--- src/rtl/common_pkg.sv ---
// Shared types for the can_clic interrupt arbiter and its sequencer.
//   IRQ_COUNT : number of interrupt sources
//   PRIO_W    : priority / threshold width
//   Prio      : one priority value
//   Entries   : arbiter input vector, [IRQ_COUNT] is the threshold, [i] is source i
//   Index     : source index, IRQ_COUNT means "no source"
package common_pkg;
  localparam int unsigned IRQ_COUNT = 3;
  localparam int unsigned PRIO_W    = 3;
  localparam int unsigned IDX_W     = $clog2(IRQ_COUNT + 1);

  typedef logic [PRIO_W-1:0] Prio;
  typedef Prio [IRQ_COUNT:0] Entries;
  typedef logic [IDX_W-1:0]  Index;
endpackage

--- src/rtl/can_clic.sv ---
// Combinational interrupt arbiter.
//   entries_i      : [IRQ_COUNT] = threshold, [i] = effective priority of source i
//   is_interrupt_o : some source is strictly above the threshold
//   index_o        : winning source, IRQ_COUNT when none
// Ties between sources go to the lowest index; a tie with the threshold never wins.
module can_clic
  import common_pkg::*;
(
  input  Entries entries_i,
  output logic   is_interrupt_o,
  output Index   index_o
);

  Prio best;

  always_comb begin
    best           = entries_i[IRQ_COUNT];
    index_o        = Index'(IRQ_COUNT);
    is_interrupt_o = 1'b0;
    for (int unsigned i = 0; i < IRQ_COUNT; i++) begin
      if (entries_i[i] > best) begin
        best           = entries_i[i];
        index_o        = Index'(i);
        is_interrupt_o = 1'b1;
      end
    end
  end

endmodule

--- src/rtl/can_clic_ctrl.sv ---
// Sequencer around can_clic: edge-latched pending bits, per-source priority/enable,
// a base threshold plus a nesting stack of preemption thresholds, and a registered
// req/ack offer to the core.
//   clk, rst_n   : clock, asynchronous active-low reset
//   irq_i        : raw interrupt lines (rising-edge sensitive)
//   cfg_*        : config write (sel < IRQ_COUNT -> source, sel == IRQ_COUNT -> base threshold)
//   irq_req_o    : interrupt offered; irq_id_o / irq_prio_o describe it
//   irq_ack_i    : core takes the offer; irq_done_i : core leaves current level
//   level_o      : nesting depth; err_o : one-cycle protocol error pulse
module can_clic_ctrl
  import common_pkg::*;
#(
  parameter int unsigned DEPTH = 4
) (
  input  logic                         clk,
  input  logic                         rst_n,
  input  logic [IRQ_COUNT-1:0]         irq_i,
  input  logic                         cfg_we_i,
  input  logic [IDX_W-1:0]             cfg_sel_i,
  input  logic [PRIO_W-1:0]            cfg_prio_i,
  input  logic                         cfg_en_i,
  output logic                         irq_req_o,
  output logic [IDX_W-1:0]             irq_id_o,
  output logic [PRIO_W-1:0]            irq_prio_o,
  input  logic                         irq_ack_i,
  input  logic                         irq_done_i,
  output logic [$clog2(DEPTH+1)-1:0]   level_o,
  output logic                         err_o
);

  localparam int unsigned LVL_W = $clog2(DEPTH + 1);

  logic [IRQ_COUNT-1:0] irq_q;
  logic [IRQ_COUNT-1:0] pending;
  logic [IRQ_COUNT-1:0] en;
  Prio                  prio [IRQ_COUNT];
  Prio                  base_thr;
  Prio                  stack [DEPTH];
  logic [LVL_W-1:0]     depth;

  logic [IRQ_COUNT-1:0] set_mask;
  logic [IRQ_COUNT-1:0] clr_mask;
  logic                 take;
  logic                 done_ok;
  logic                 proto_err;
  logic                 stack_full;
  Prio                  cur_thr;
  Prio                  win_prio;
  Entries               entries;
  logic                 is_int;
  Index                 win_idx;

  always_comb begin
    set_mask = irq_i & ~irq_q;
    take     = irq_ack_i & irq_req_o;

    clr_mask = '0;
    for (int unsigned i = 0; i < IRQ_COUNT; i++) begin
      if (take && (irq_id_o == Index'(i))) clr_mask[i] = 1'b1;
    end

    // Top of stack selected by compare instead of depth-1 indexing, so DEPTH=1 works.
    cur_thr = base_thr;
    for (int unsigned i = 0; i < DEPTH; i++) begin
      if (depth == LVL_W'(i + 1)) cur_thr = stack[i];
    end

    entries[IRQ_COUNT] = cur_thr;
    for (int unsigned i = 0; i < IRQ_COUNT; i++) begin
      entries[i] = (pending[i] && en[i]) ? prio[i] : '0;
    end

    stack_full = (depth == LVL_W'(DEPTH));
    // A done arriving with an ack is dropped; the ack wins.
    done_ok    = irq_done_i && !irq_ack_i && (depth != '0);
    proto_err  = (irq_ack_i && !irq_req_o) ||
                 (irq_ack_i && irq_done_i) ||
                 (irq_done_i && (depth == '0));
  end

  can_clic u_clic (
    .entries_i      (entries),
    .is_interrupt_o (is_int),
    .index_o        (win_idx)
  );

  always_comb begin
    win_prio = '0;
    for (int unsigned i = 0; i < IRQ_COUNT; i++) begin
      if (win_idx == Index'(i)) win_prio = prio[i];
    end
  end

  always_ff @(posedge clk or negedge rst_n) begin
    if (!rst_n) begin
      irq_q      <= '0;
      pending    <= '0;
      en         <= '0;
      base_thr   <= '0;
      depth      <= '0;
      irq_req_o  <= 1'b0;
      irq_id_o   <= Index'(IRQ_COUNT);
      irq_prio_o <= '0;
      err_o      <= 1'b0;
      for (int unsigned i = 0; i < IRQ_COUNT; i++) prio[i]  <= '0;
      for (int unsigned i = 0; i < DEPTH; i++)     stack[i] <= '0;
    end else begin
      irq_q   <= irq_i;
      // Set after clear: a new edge on the source being acked stays pending.
      pending <= (pending & ~clr_mask) | set_mask;

      if (cfg_we_i) begin
        if (cfg_sel_i == Index'(IRQ_COUNT)) begin
          base_thr <= cfg_prio_i;
        end else begin
          for (int unsigned i = 0; i < IRQ_COUNT; i++) begin
            if (cfg_sel_i == Index'(i)) begin
              prio[i] <= cfg_prio_i;
              en[i]   <= cfg_en_i;
            end
          end
        end
      end

      if (take) begin
        for (int unsigned i = 0; i < DEPTH; i++) begin
          if (depth == LVL_W'(i)) stack[i] <= irq_prio_o;
        end
        depth <= depth + LVL_W'(1);
      end else if (done_ok) begin
        depth <= depth - LVL_W'(1);
      end

      irq_req_o  <= is_int && !stack_full && !take;
      irq_id_o   <= win_idx;
      irq_prio_o <= win_prio;
      err_o      <= proto_err;
    end
  end

  assign level_o = depth;

endmodule

--- config.mk ---
export PLATFORM = asap7
export DESIGN_NAME = can_clic_ctrl
export DESIGN_NICKNAME = d
export VERILOG_FILES = /design/src/rtl/common_pkg.sv /design/src/rtl/can_clic.sv /design/src/rtl/can_clic_ctrl.sv
export SDC_FILE = /design/constraint.sdc
export NUM_CORES = 1
export LEC_CHECK = 0
export ABC_AREA = 1
export BUFFER_PORTS_ARGS = -buffer_cell BUFx2_ASAP7_75t_R
export CORE_MARGIN = 1
export CORE_UTILIZATION = 35
export CORNER = WC
export CTS_CLUSTER_DIAMETER = 8
export CTS_CLUSTER_SIZE = 40
export DETAILED_ROUTE_END_ITERATION = 7
export MAX_ROUTING_LAYER = M5
export PLACE_DENSITY = 0.63
export RECOVER_POWER = 25
export SYNTH_ARGS = -nofsm -noshare
export SYNTH_HDL_FRONTEND = slang
export SYNTH_HIERARCHICAL = 1
export SYNTH_MINIMUM_KEEP_SIZE = 0
export SYNTH_SLANG_ARGS = --single-unit
--- constraint.sdc ---
# times in ps, capacitances in fF
create_clock -name clk -period 1510 [get_ports clk]
set_input_delay 151 -clock clk [delete_from_list [all_inputs] [get_ports clk]]
set_output_delay 151 -clock clk [all_outputs]
set_load 1 [all_outputs]
==> qor.csv, run 1 <==
metric,value,unit
worst path cell trace,NAND2x2 > NOR2x1 > AOI21x1 > OAI21x1 > OAI21x1 > INVx4 > NAND2x1 > NAND2x1 > OAI21x1 > NAND2x1 > AOI21x1 > NOR2x1 > OAI21x1 > NOR2x1 > AOI21x1 > INVx1 > AND3x1 > OR3x1,
first-pass GRT wire length,1180,um
area growth from synthesis to layout,14.8,%
Required @ worst endpoint,1592,ps
Die H,12.6,um
# fillers,573,
Setup Buffers After CTS,0,
HP Class,primary input to flip-flop,
Arrival @ worst endpoint,924,ps
Post-Route Setup TNS,0,ps
"top cells by count, synth","51 x INVx1, 43 x DFFASRHQNx1, 39 x NOR2x1, 32 x NAND2x1",
min Tclk post-route,842,ps
synthesized area per cell,0.128,um2
CTS Root Cell,BUFx2,
Hold Startpoint,irq_i[0],
Syn Std Cell Area,39.3,um2
WHS Endpoint,irq_q[0],
CTS Buf Count,5,
Slew @ Worst Pin,195,ps
final WL,700,um
row count,38,
Max H-tree Level,2,
IO buf count,23,
post-route cell area,45.1,um2
WP buf/inv,2,
Peak VDD IR,1200,uV
switching power,69.5,uW
max-slew violations,0,
CP endpoint kind,flip-flop,
sw frac,0.479,
antenna-violating nets left,0,
vias in the first global route,2482,
"setup slack, reg-to-reg",668,ps
RR Endpoint,irq_prio_o[2],
CTS Hold Bufs,0,
"Primary FF master, synth",DFFASRHQNx1,
sequential share of power,0.302,
PostCTS Resize Cnt,0,
CTS tree,done,
Synth warnings,33,
Placed Area,44.4,um2
post-synth top area share,0.415,
top-count cell post-synth,INVx1,
largest cells by area after synthesis,"DFFASRHQNx1 41%, NOR2x1 8.7%, NAND2x1 7.1%",
status,"finished, final reports clean",
Yosys cell types,28,
Final Hold Viols,0,
biggest cell delay along the critical path,165,ps
Slew headroom,0.390,
Max Freq,1.19,GHz
grt total ovfl,0,
DR pass1 iterations,2,
Comb power frac,0.597,
Worst R2R Start,level_o[1],
initial core utilization,0.364,
Worst Setup Start Kind,flip-flop,
"CTS clk-pin slew, worst paths",67,ps
Final nets,386,
wire per inst,1.56,um
Final Skew,9.60,ps
CP Class,flip-flop to flip-flop,
All-Layer GR Usage,0.0723,
DP HPWL,576,um
die width,12.6,um
sequential-to-total area share from yosys stat,0.415,
ANT cells,0,
largest net degree at the start of global routing,29,
Critical-path top delay cell,DFFASRHQNx1,
Final GP Congestion,0.582,
MaxCap Viol Count,0,
CP top delay family,simple AND/OR/NAND/NOR gates,
share of cells above drive strength 1,0.180,
DRC errors left,0,
core area,108,um2
RSZ-0062 raised after global routing,no,
clock power share,0.101,
Top Ports,24,
Pleak,382,nW
Final period util,0.558,
CTS max path bufs,2,
Pwr per Cell Area,3210,nW/um2
fraction of registers with async set/reset,1.00,
area of the die,159,um2
hold slack,55.2,ps
CP most frequent cell,OAI21x1,
"flops & latches, synth",43,
Power Internal,75.1,uW
post-synth top area cell,DFFASRHQNx1,
Via density,5.88,
initial DRC count,39,
WHS Path Cells,1,
critical path peak fanout,9,
Final Setup Violations,0,
clock insertion delay at the later pin of the skew report,85,ps
total number of vias,2641,
Clock Sinks,43,
Post-Synthesis Cells,306,
Reg2Reg Depth,18,
-- routing by layer --
layer | vias to the layer above | global-route usage | wire (um)
M4 | 18 | 0.0131 | 32
M2 | 1468 | 0.132 | 293
M3 | 91 | 0.114 | 362
M5 | 0 | 0.00941 | 11
M1 | 1064 | - | -
M7 | - | - | 0
M6 | 0 | - | 0
-- layout make-up --
| type | count | area [um2] | area share |
|---|---|---|---|
| Multi-Input combinational cell | 197 | 19.5 | 0.433 |
| Sequential cell | 43 | 16.3 | 0.361 |
| Inverter | 58 | 2.68 | 0.0595 |
| Tap cell | 76 | 2.22 | 0.0491 |
| Tie cell | 43 | 1.88 | 0.0417 |
| Timing Repair Buffer | 24 | 1.75 | 0.0388 |
| Clock buffer | 6 | 0.569 | 0.0126 |
| Clock inverter | 2 | 0.175 | 0.00388 |
-- worst max path at each step --
stage                     depth (start not counted)       start            end  slack [ps]
after global placement                           18  level_o[1]  irq_prio_o[2]         675
after floorplan                                  20  level_o[2]  irq_prio_o[1]         791
after global routing                             19  level_o[1]  irq_prio_o[1]         627
final                                            18  level_o[1]  irq_prio_o[2]         668
after detailed placement                         18  level_o[1]  irq_prio_o[2]         675
after CTS                                        18  level_o[1]  irq_prio_o[2]         666
-- sequential cells by signal (all words and copies together), names as in the netlist --
signal,count
stack,12
en,3
err_o,1
irq_req_o,1
irq_q,3
irq_id_o,2
irq_prio_o,3
base_thr,3
level_o,3
pending,3
prio,9
-- power by group through the flow --
| stage | logic [mW] | registers (mW) | clock network (mW) |
|---|---|---|---|
| after global routing | 0.0915 | 0.0446 | 0.0157 |
| after floorplan | 0.0812 | 0.0407 | 0 |
| after CTS | 0.0870 | 0.0439 | 0.0149 |
| after detailed placement | 0.0867 | 0.0447 | 0 |
| final | 0.0865 | 0.0438 | 0.0147 |
| after global placement | 0.0862 | 0.0447 | 0 |
-- cell families after synthesis --
logic type                 synth area share
adders and majority gates           0.00334
DFF                                   0.415
and+or+nand+nor                       0.271
AOI/OAI and AO/OA                     0.218
buffers and inverters                0.0868
other                               0.00111
xor gates and xnor gates            0.00445
-- through the flow --
| step | util | power (mW) | std cells | setup WS, ps |
|---|---|---|---|---|
| after CTS | 0.418 | 0.146 | 449 | 666 |
| after floorplan | - | 0.122 | 348 | 791 |
| after detailed placement | 0.411 | 0.131 | 441 | 675 |
| final | 0.418 | 0.145 | 449 | 668 |
| after global placement | 0.411 | 0.131 | 441 | 675 |
| after global routing | 0.418 | 0.152 | 449 | 627 |
-- layout by cell type (no fill, tap or decap) --
cell type,count
AND2x2,1
AND3x1,21
AND3x2,1
AO21x1,20
AO22x1,4
AOI21x1,15
AOI22x1,2
BUFx10,1
BUFx2,29
DFFASRHQNx1,43
INVx1,51
INVx2,5
INVx3,2
INVx4,1
INVx5,1
MAJx2,1
NAND2x1,32
NAND2x2,7
NOR2x1,39
NOR3x1,1
OA211x2,2
OA21x2,14
OAI21x1,21
OAI22x1,1
OR2x2,1
OR3x1,12
OR3x2,1
TIEHIx1,43
XOR2x1,1
Note: power is estimated with default switching activity, not from simulation.
==> run 2, diff against run 1 <==
--- a/config.mk
+++ b/config.mk
@@ -5,7 +5,7 @@
 export SDC_FILE = /design/constraint.sdc
 export NUM_CORES = 1
 export LEC_CHECK = 0
-export ABC_AREA = 1
+export ABC_AREA = 0
 export BUFFER_PORTS_ARGS = -buffer_cell BUFx2_ASAP7_75t_R
 export CORE_MARGIN = 1
 export CORE_UTILIZATION = 35
@@ -14,7 +14,7 @@
 export CTS_CLUSTER_SIZE = 40
 export DETAILED_ROUTE_END_ITERATION = 7
 export MAX_ROUTING_LAYER = M5
-export PLACE_DENSITY = 0.63
+export PLACE_DENSITY = 0.65
 export RECOVER_POWER = 25
 export SYNTH_ARGS = -nofsm -noshare
 export SYNTH_HDL_FRONTEND = slang
==> constraint.sdc (replaced) <==
# times in ps, capacitances in fF
create_clock -name clk -period 770 [get_ports clk]
set_input_delay 77 -clock clk [delete_from_list [all_inputs] [get_ports clk]]
set_output_delay 77 -clock clk [all_outputs]
set_load 1 [all_outputs]
==> run 2 against run 1 <==
Against the previous run:
- the run now ends with hold timing unresolved
- largest power group unchanged
- synthesized cell count fell by 15%
- sequential share of layout area is 0.96 points higher
- highest routed layer unchanged
- global-route usage up 0.61 points
- critical path type unchanged
- area after synthesis fell by 6.6%
- power up 87%
==> qor.csv, run 2 <==
metric,value,unit
status,"complete, but fails checks",
failing checks,hold timing,
Top Ports,24,
worst path cell trace,BUFx3 > OA21x2 > AO221x1 > AOI21x1 > INVx2 > OA211x2 > OA21x2 > OA211x2 > OR3x1 > OR4x2 > AND2x4 > AND2x2 > AO21x1 > OAI22x1,
CP Class,flip-flop to flip-flop,
critical path peak fanout,8,
Final nets,359,
max reg flops,12,
All-Layer GR Usage,0.0784,
DRT M2 WL,305,um
min Tclk post-route,763,ps
FF+latch area,16.3,um2
biggest cell delay along the critical path,142,ps
PnR Total Power,270,uW
largest family of logic cells by synthesized area,compound AO/OA/AOI/OAI gates,
Slew @ Worst Pin,161,ps
Post-Synthesis Cells,260,
post-route cell area,43.9,um2
first-pass GRT wire length,1170,um
max-slew violations,0,
CTS tree,done,
Max Freq,1.31,GHz
row count,37,
antenna-violating nets left,0,
initial DRC count,55,
clock insertion delay at the later pin of the skew report,87,ps
RSZ-0062 raised after global routing,yes,
"top cells by count, synth","43 x DFFASRHQNx1, 25 x AO21x1, 24 x INVx1, 20 x NOR2x1, 20 x OA21x2",
post-synthesis compound-gate area fraction,0.261,
multi-input logic area,18.0,um2
Arrival @ worst endpoint,818,ps
sequential-to-total area share from yosys stat,0.444,
M3 wire len,369,um
Adder-Cell Fraction of Synth Area,0.0107,
largest net degree at the start of global routing,23,
"CTS clk-pin slew, worst paths",71,ps
post-synth top area cell,DFFASRHQNx1,
initial core utilization,0.360,
Final Hold Viols,1,
Yosys cell types,33,
area growth from synthesis to layout,19.7,%
Final Skew,10.7,ps
most frequent cells in the layout,"51 x BUFx2, 43 x DFFASRHQNx1, 43 x TIEHIx1",
CP endpoint kind,flip-flop,
Via density,6.35,
Slew headroom,0.498,
Placed Area,42.2,um2
die width,12.2,um
Worst Setup Start Kind,flip-flop,
DP HPWL,561,um
wire per inst,1.75,um
biggest regs,"stack: 12 flops, prio: 9 flops",
Synth warnings,33,
CTS Buf Count,5,
grt total ovfl,0,
"most common cell after layout, fill and taps aside",BUFx2,
Reg with most FFs,stack,
core area,102,um2
post-synthesis simple-gate area fraction,0.212,
area of the die,150,um2
HP Class,primary input to asynchronous set/reset pin,
fraction of registers with async set/reset,1.00,
Peak VDD IR,2100,uV
# fillers,529,
total number of vias,2667,
ANT cells,0,
Critical-path top delay cell,DFFASRHQNx1,
final worst setup slack,6.97,ps
WP buf/inv,2,
xor-xnor portion of the synthesized cell area,0.00437,
MaxCap Viol Count,0,
IO buf count,23,
Final period util,0.991,
pre-CTS WS,7.04,ps
CP top delay family,compound AO/OA/AOI/OAI gates,
final non-filler cell total,420,
post-placement cell count,401,
Pleak,394,nW
Die H,12.2,um
vias in the first global route,2468,
"Primary FF master, synth",DFFASRHQNx1,
"flops & latches, synth",43,
post-synth top area share,0.444,
Syn Std Cell Area,36.7,um2
Required @ worst endpoint,825,ps
final WL,733,um
DRC errors left,0,
CTS Root Cell,BUFx2,
Pwr per Cell Area,6150,nW/um2
Final GP Congestion,0.641,
Max H-tree Level,2,
synthesized area per cell,0.141,um2
DR pass1 iterations,4,
CTS max path bufs,2,
Clock Sinks,43,
top-count cell post-synth,DFFASRHQNx1,
Final Setup Violations,0,
hold slack,-0.112,ps
largest cells by area after synthesis,"DFFASRHQNx1 44%, AO21x1 6.0%, OA21x2 5.6%",
share of cells above drive strength 1,0.364,
M4 wire length,45,um
==> run 2: cell count changes after synthesis, sizes merged, moves of 6 or more <==
cell / delta
INV: -29
NAND2: -21
NOR2: -19
OAI21: -18
AND3: -16
AND2: +14
OA211: +9
AND4: +6
OA21: +6
OR2: +6
==> run 2: cells by family after synthesis <==
| group | Yosys count |
|---|---|
| xor+xnor | 1 |
| other cells | 1 |
| simple gates | 86 |
| flops | 43 |
| compound gates | 86 |
| buf+inv | 40 |
| fa+ha+maj | 3 |
==> run 2: path summary, 6_finish.rpt <==
kind	startpoint	endpoint	slack [ps]	cells past startpoint
setup reg to reg	level_o[0]	irq_prio_o[0]	7	14
setup / recovery	level_o[0]	irq_prio_o[0]	7	14
max in group asynchronous	rst_n	base_thr[1]	605	2
hold / removal	rst_n	err_o	-0.1	1
min in group clk	irq_ack_i	level_o[0]	8	2
hold reg to reg	stack[5]	stack[5]	83	1
==> run 2: what timing repair did <==
action	CTS	global route
hold buffers	3	3
pin swaps	2	3
setup endpoints to repair	3	3
resized for setup	2	1
setup buffers	2	3
hold endpoints to repair	3	3
==> run 2: worst register-to-register path, stage by stage, from the launching register on <==
cell and delay, ps:
DFFASRHQNx1 142, BUFx3 53, OA21x2 38, AO221x1 49, AOI21x1 38, INVx2 28, OA211x2 52, OA21x2 41
OA211x2 49, OR3x1 53, OR4x2 67, AND2x4 35, AND2x2 32, AO21x1 35, OAI22x1 21
==> run 2: power breakdown <==
group	internal [mW]	switching, mW
sequential	0.0731	0.0166
combinational	0.0780	0.0759
clock	0.00722	0.0190
==> run 2: per-layer routing <==
metal  track usage  part of all wire
M7               -                 0
M6               -                 0
M5         0.00774             0.018
M4          0.0147             0.061
M3           0.124              0.50
M2           0.145              0.42
==> run 2: stage by stage <==
step	setup TNS, ps	util
after floorplan	0	-
after global placement	0	0.414
after detailed placement	0	0.414
after CTS	0	0.427
after global routing	-41.8	0.431
final	0	0.431
==> run 2: cell type report <==
cell class                      instances  share of cell area
Timing Repair Buffer                   47              0.0783
Tie cell                               43              0.0428
Clock buffer                            5             0.00829
Sequential cell                        43               0.371
Clock inverter                          3              0.0109
Inverter                               29              0.0309
Tap cell                               74              0.0491
Multi-Input combinational cell        176               0.409
==> run 3, diff against run 2 <==
--- a/config.mk
+++ b/config.mk
@@ -7,12 +7,14 @@
 export LEC_CHECK = 0
 export ABC_AREA = 0
 export BUFFER_PORTS_ARGS = -buffer_cell BUFx2_ASAP7_75t_R
+export CORE_ASPECT_RATIO = 1.2
 export CORE_MARGIN = 1
 export CORE_UTILIZATION = 35
 export CORNER = WC
 export CTS_CLUSTER_DIAMETER = 8
 export CTS_CLUSTER_SIZE = 40
 export DETAILED_ROUTE_END_ITERATION = 7
+export GPL_ROUTABILITY_DRIVEN = 0
 export MAX_ROUTING_LAYER = M5
 export PLACE_DENSITY = 0.65
 export RECOVER_POWER = 25
==> run 3 against run 2 <==
Against the previous run:
- the flow now finishes without violations
- worst hold slack improved by 16 ps
- final cell count increased by 1.7%
- critical path depth increased by 1
- via count decreased by 1.2%
- die area increased by 0.12%
- non-clock buffer count decreased by 1
- register-to-register slack improved by 5 ps
- clock power increased by 23%
- sequential power decreased by 1%
- final area increased by 0.83%
- maximum frequency increased by 0.68%
==> qor.csv, run 3 (synthesis gave the netlist of run 2 again) <==
metric,value,unit
final non-filler cell total,427,
CTS tree,done,
# fillers,519,
grt total ovfl,0,
share of cells above drive strength 1,0.365,
total number of vias,2635,
die width,11.3,um
largest net degree at the start of global routing,25,
DRT M2 WL,281,um
Worst Setup Start Kind,flip-flop,
Pwr per Cell Area,6310,nW/um2
antenna-violating nets left,0,
Top Ports,24,
Slew @ Worst Pin,173,ps
Comb power frac,0.568,
Final Hold Viols,0,
Placed Area,42.2,um2
FF+latch area,16.3,um2
Final Skew,5.11,ps
sequential share of power,0.316,
Post-Route Setup TNS,0,ps
Reg2Reg Depth,15,
Final nets,358,
area of the die,150,um2
CP Class,flip-flop to flip-flop,
Reg with most FFs,stack,
Final Setup Violations,0,
most frequent cells in the layout,"43 x DFFASRHQNx1, 43 x TIEHIx1, 43 x BUFx2",
min Tclk post-route,758,ps
max reg flops,12,
post-route cell area,44.3,um2
Die H,13.2,um
Power Internal,167,uW
"CTS clk-pin slew, worst paths",40,ps
Via density,6.17,
Max Freq,1.32,GHz
Slew headroom,0.459,
wire per inst,1.71,um
status,"finished, final reports clean",
CTS Root Cell,BUFx4,
"setup slack, reg-to-reg",12,ps
Pleak,404,nW
HP Class,primary input to asynchronous set/reset pin,
PnR Total Power,280,uW
CP endpoint kind,flip-flop,
row count,41,
Worst R2R Start,level_o[0],
DR pass1 iterations,4,
Peak VDD IR,2170,uV
final WL,731,um
ANT cells,0,
MaxCap Viol Count,0,
Clock Sinks,43,
CTS max path bufs,2,
RR Endpoint,irq_prio_o[1],
initial core utilization,0.357,
vias in the first global route,2442,
clock insertion delay at the later pin of the skew report,82,ps
first-pass GRT wire length,1180,um
post-placement cell count,405,
CTS Buf Count,5,
core area,103,um2
IO buf count,23,
switching power,112,uW
multi-input logic area,18.0,um2
area growth from synthesis to layout,20.7,%
clock power share,0.116,
Arrival @ worst endpoint,808,ps
critical path peak fanout,7,
M3 wire len,399,um
Max H-tree Level,2,
Required @ worst endpoint,821,ps
All-Layer GR Usage,0.0789,
biggest regs,"stack: 12 flops, prio: 9 flops",
initial DRC count,24,
sw frac,0.401,
DP HPWL,568,um
M4 wire length,45,um
Final period util,0.984,
DRC errors left,0,
max-slew violations,0,
[run 3: stage by stage]
step	setup slack, ps	util	hold slack, ps
after global placement	12.1	0.411	85.6
after global routing	-5.59	0.431	11.0
after CTS	4.13	0.421	15.5
final	12.2	0.431	15.8
after floorplan	11.1	-	34.2
after detailed placement	6.10	0.411	85.5
[run 3: worst max-delay path, stage by stage (launching register included)]
cell and delay [ps]:
DFFASRHQNx1 106, BUFx6f 42, AND2x2 33, AO21x1 34, OA211x2 50, AOI21x1 41, INVx2 26, AO21x1 35
AO22x1 50, OA211x2 58, OR3x1 55, OR4x2 70, AND2x4 35, AND2x2 31, AO21x1 36, OAI22x1 22
[run 3: power groups by stage]
stage | registers, mW | clock network, mW | logic [mW]
4_1_cts | 0.0884 | 0.0330 | 0.146
6_report | 0.0885 | 0.0324 | 0.159
5_1_grt | 0.0897 | 0.0347 | 0.167
2_1_floorplan | 0.0863 | 0 | 0.130
3_5_place_dp | 0.0899 | 0 | 0.145
3_3_place_gp | 0.0901 | 0 | 0.144
[run 3: repair_timing]
| item | 4_1_cts | 5_1_grt |
|---|---|---|
| hold buffers | 3 | 0 |
| setup buffers | 0 | 10 |
| hold endpoints to repair | 3 | 0 |
| gates resized for setup | 0 | 4 |
| endpoints found under the setup margin | 0 | 3 |
[run 3: routing by layer]
metal | GRT usage | share of wire | vias up
M7 | - | 0 | -
M5 | 0.00899 | 0.0068 | 0
M6 | - | 0 | 0
M1 | - | - | 1020
M2 | 0.135 | 0.38 | 1494
M4 | 0.0160 | 0.062 | 12
M3 | 0.133 | 0.55 | 109
[run 3: worst max-delay path by stage]
stage | start | endpoint | slack (ps)
global placement | level_o[2] | irq_prio_o[0] | 12
detailed placement | level_o[2] | irq_prio_o[1] | 6
floorplan | level_o[0] | irq_prio_o[0] | 11
finish | level_o[0] | irq_prio_o[1] | 12
CTS | level_o[0] | irq_prio_o[0] | 4
global route | level_o[0] | irq_prio_o[1] | -6
[run 3: area by class of cell]
type	instances	share of cell area
tie	43	0.0424
clock inverter	2	0.00395
tap	82	0.0540
sequential	43	0.368
multi-input combinational	176	0.406
timing repair buffer	46	0.0780
inverter	29	0.0313
clock buffer	6	0.0161
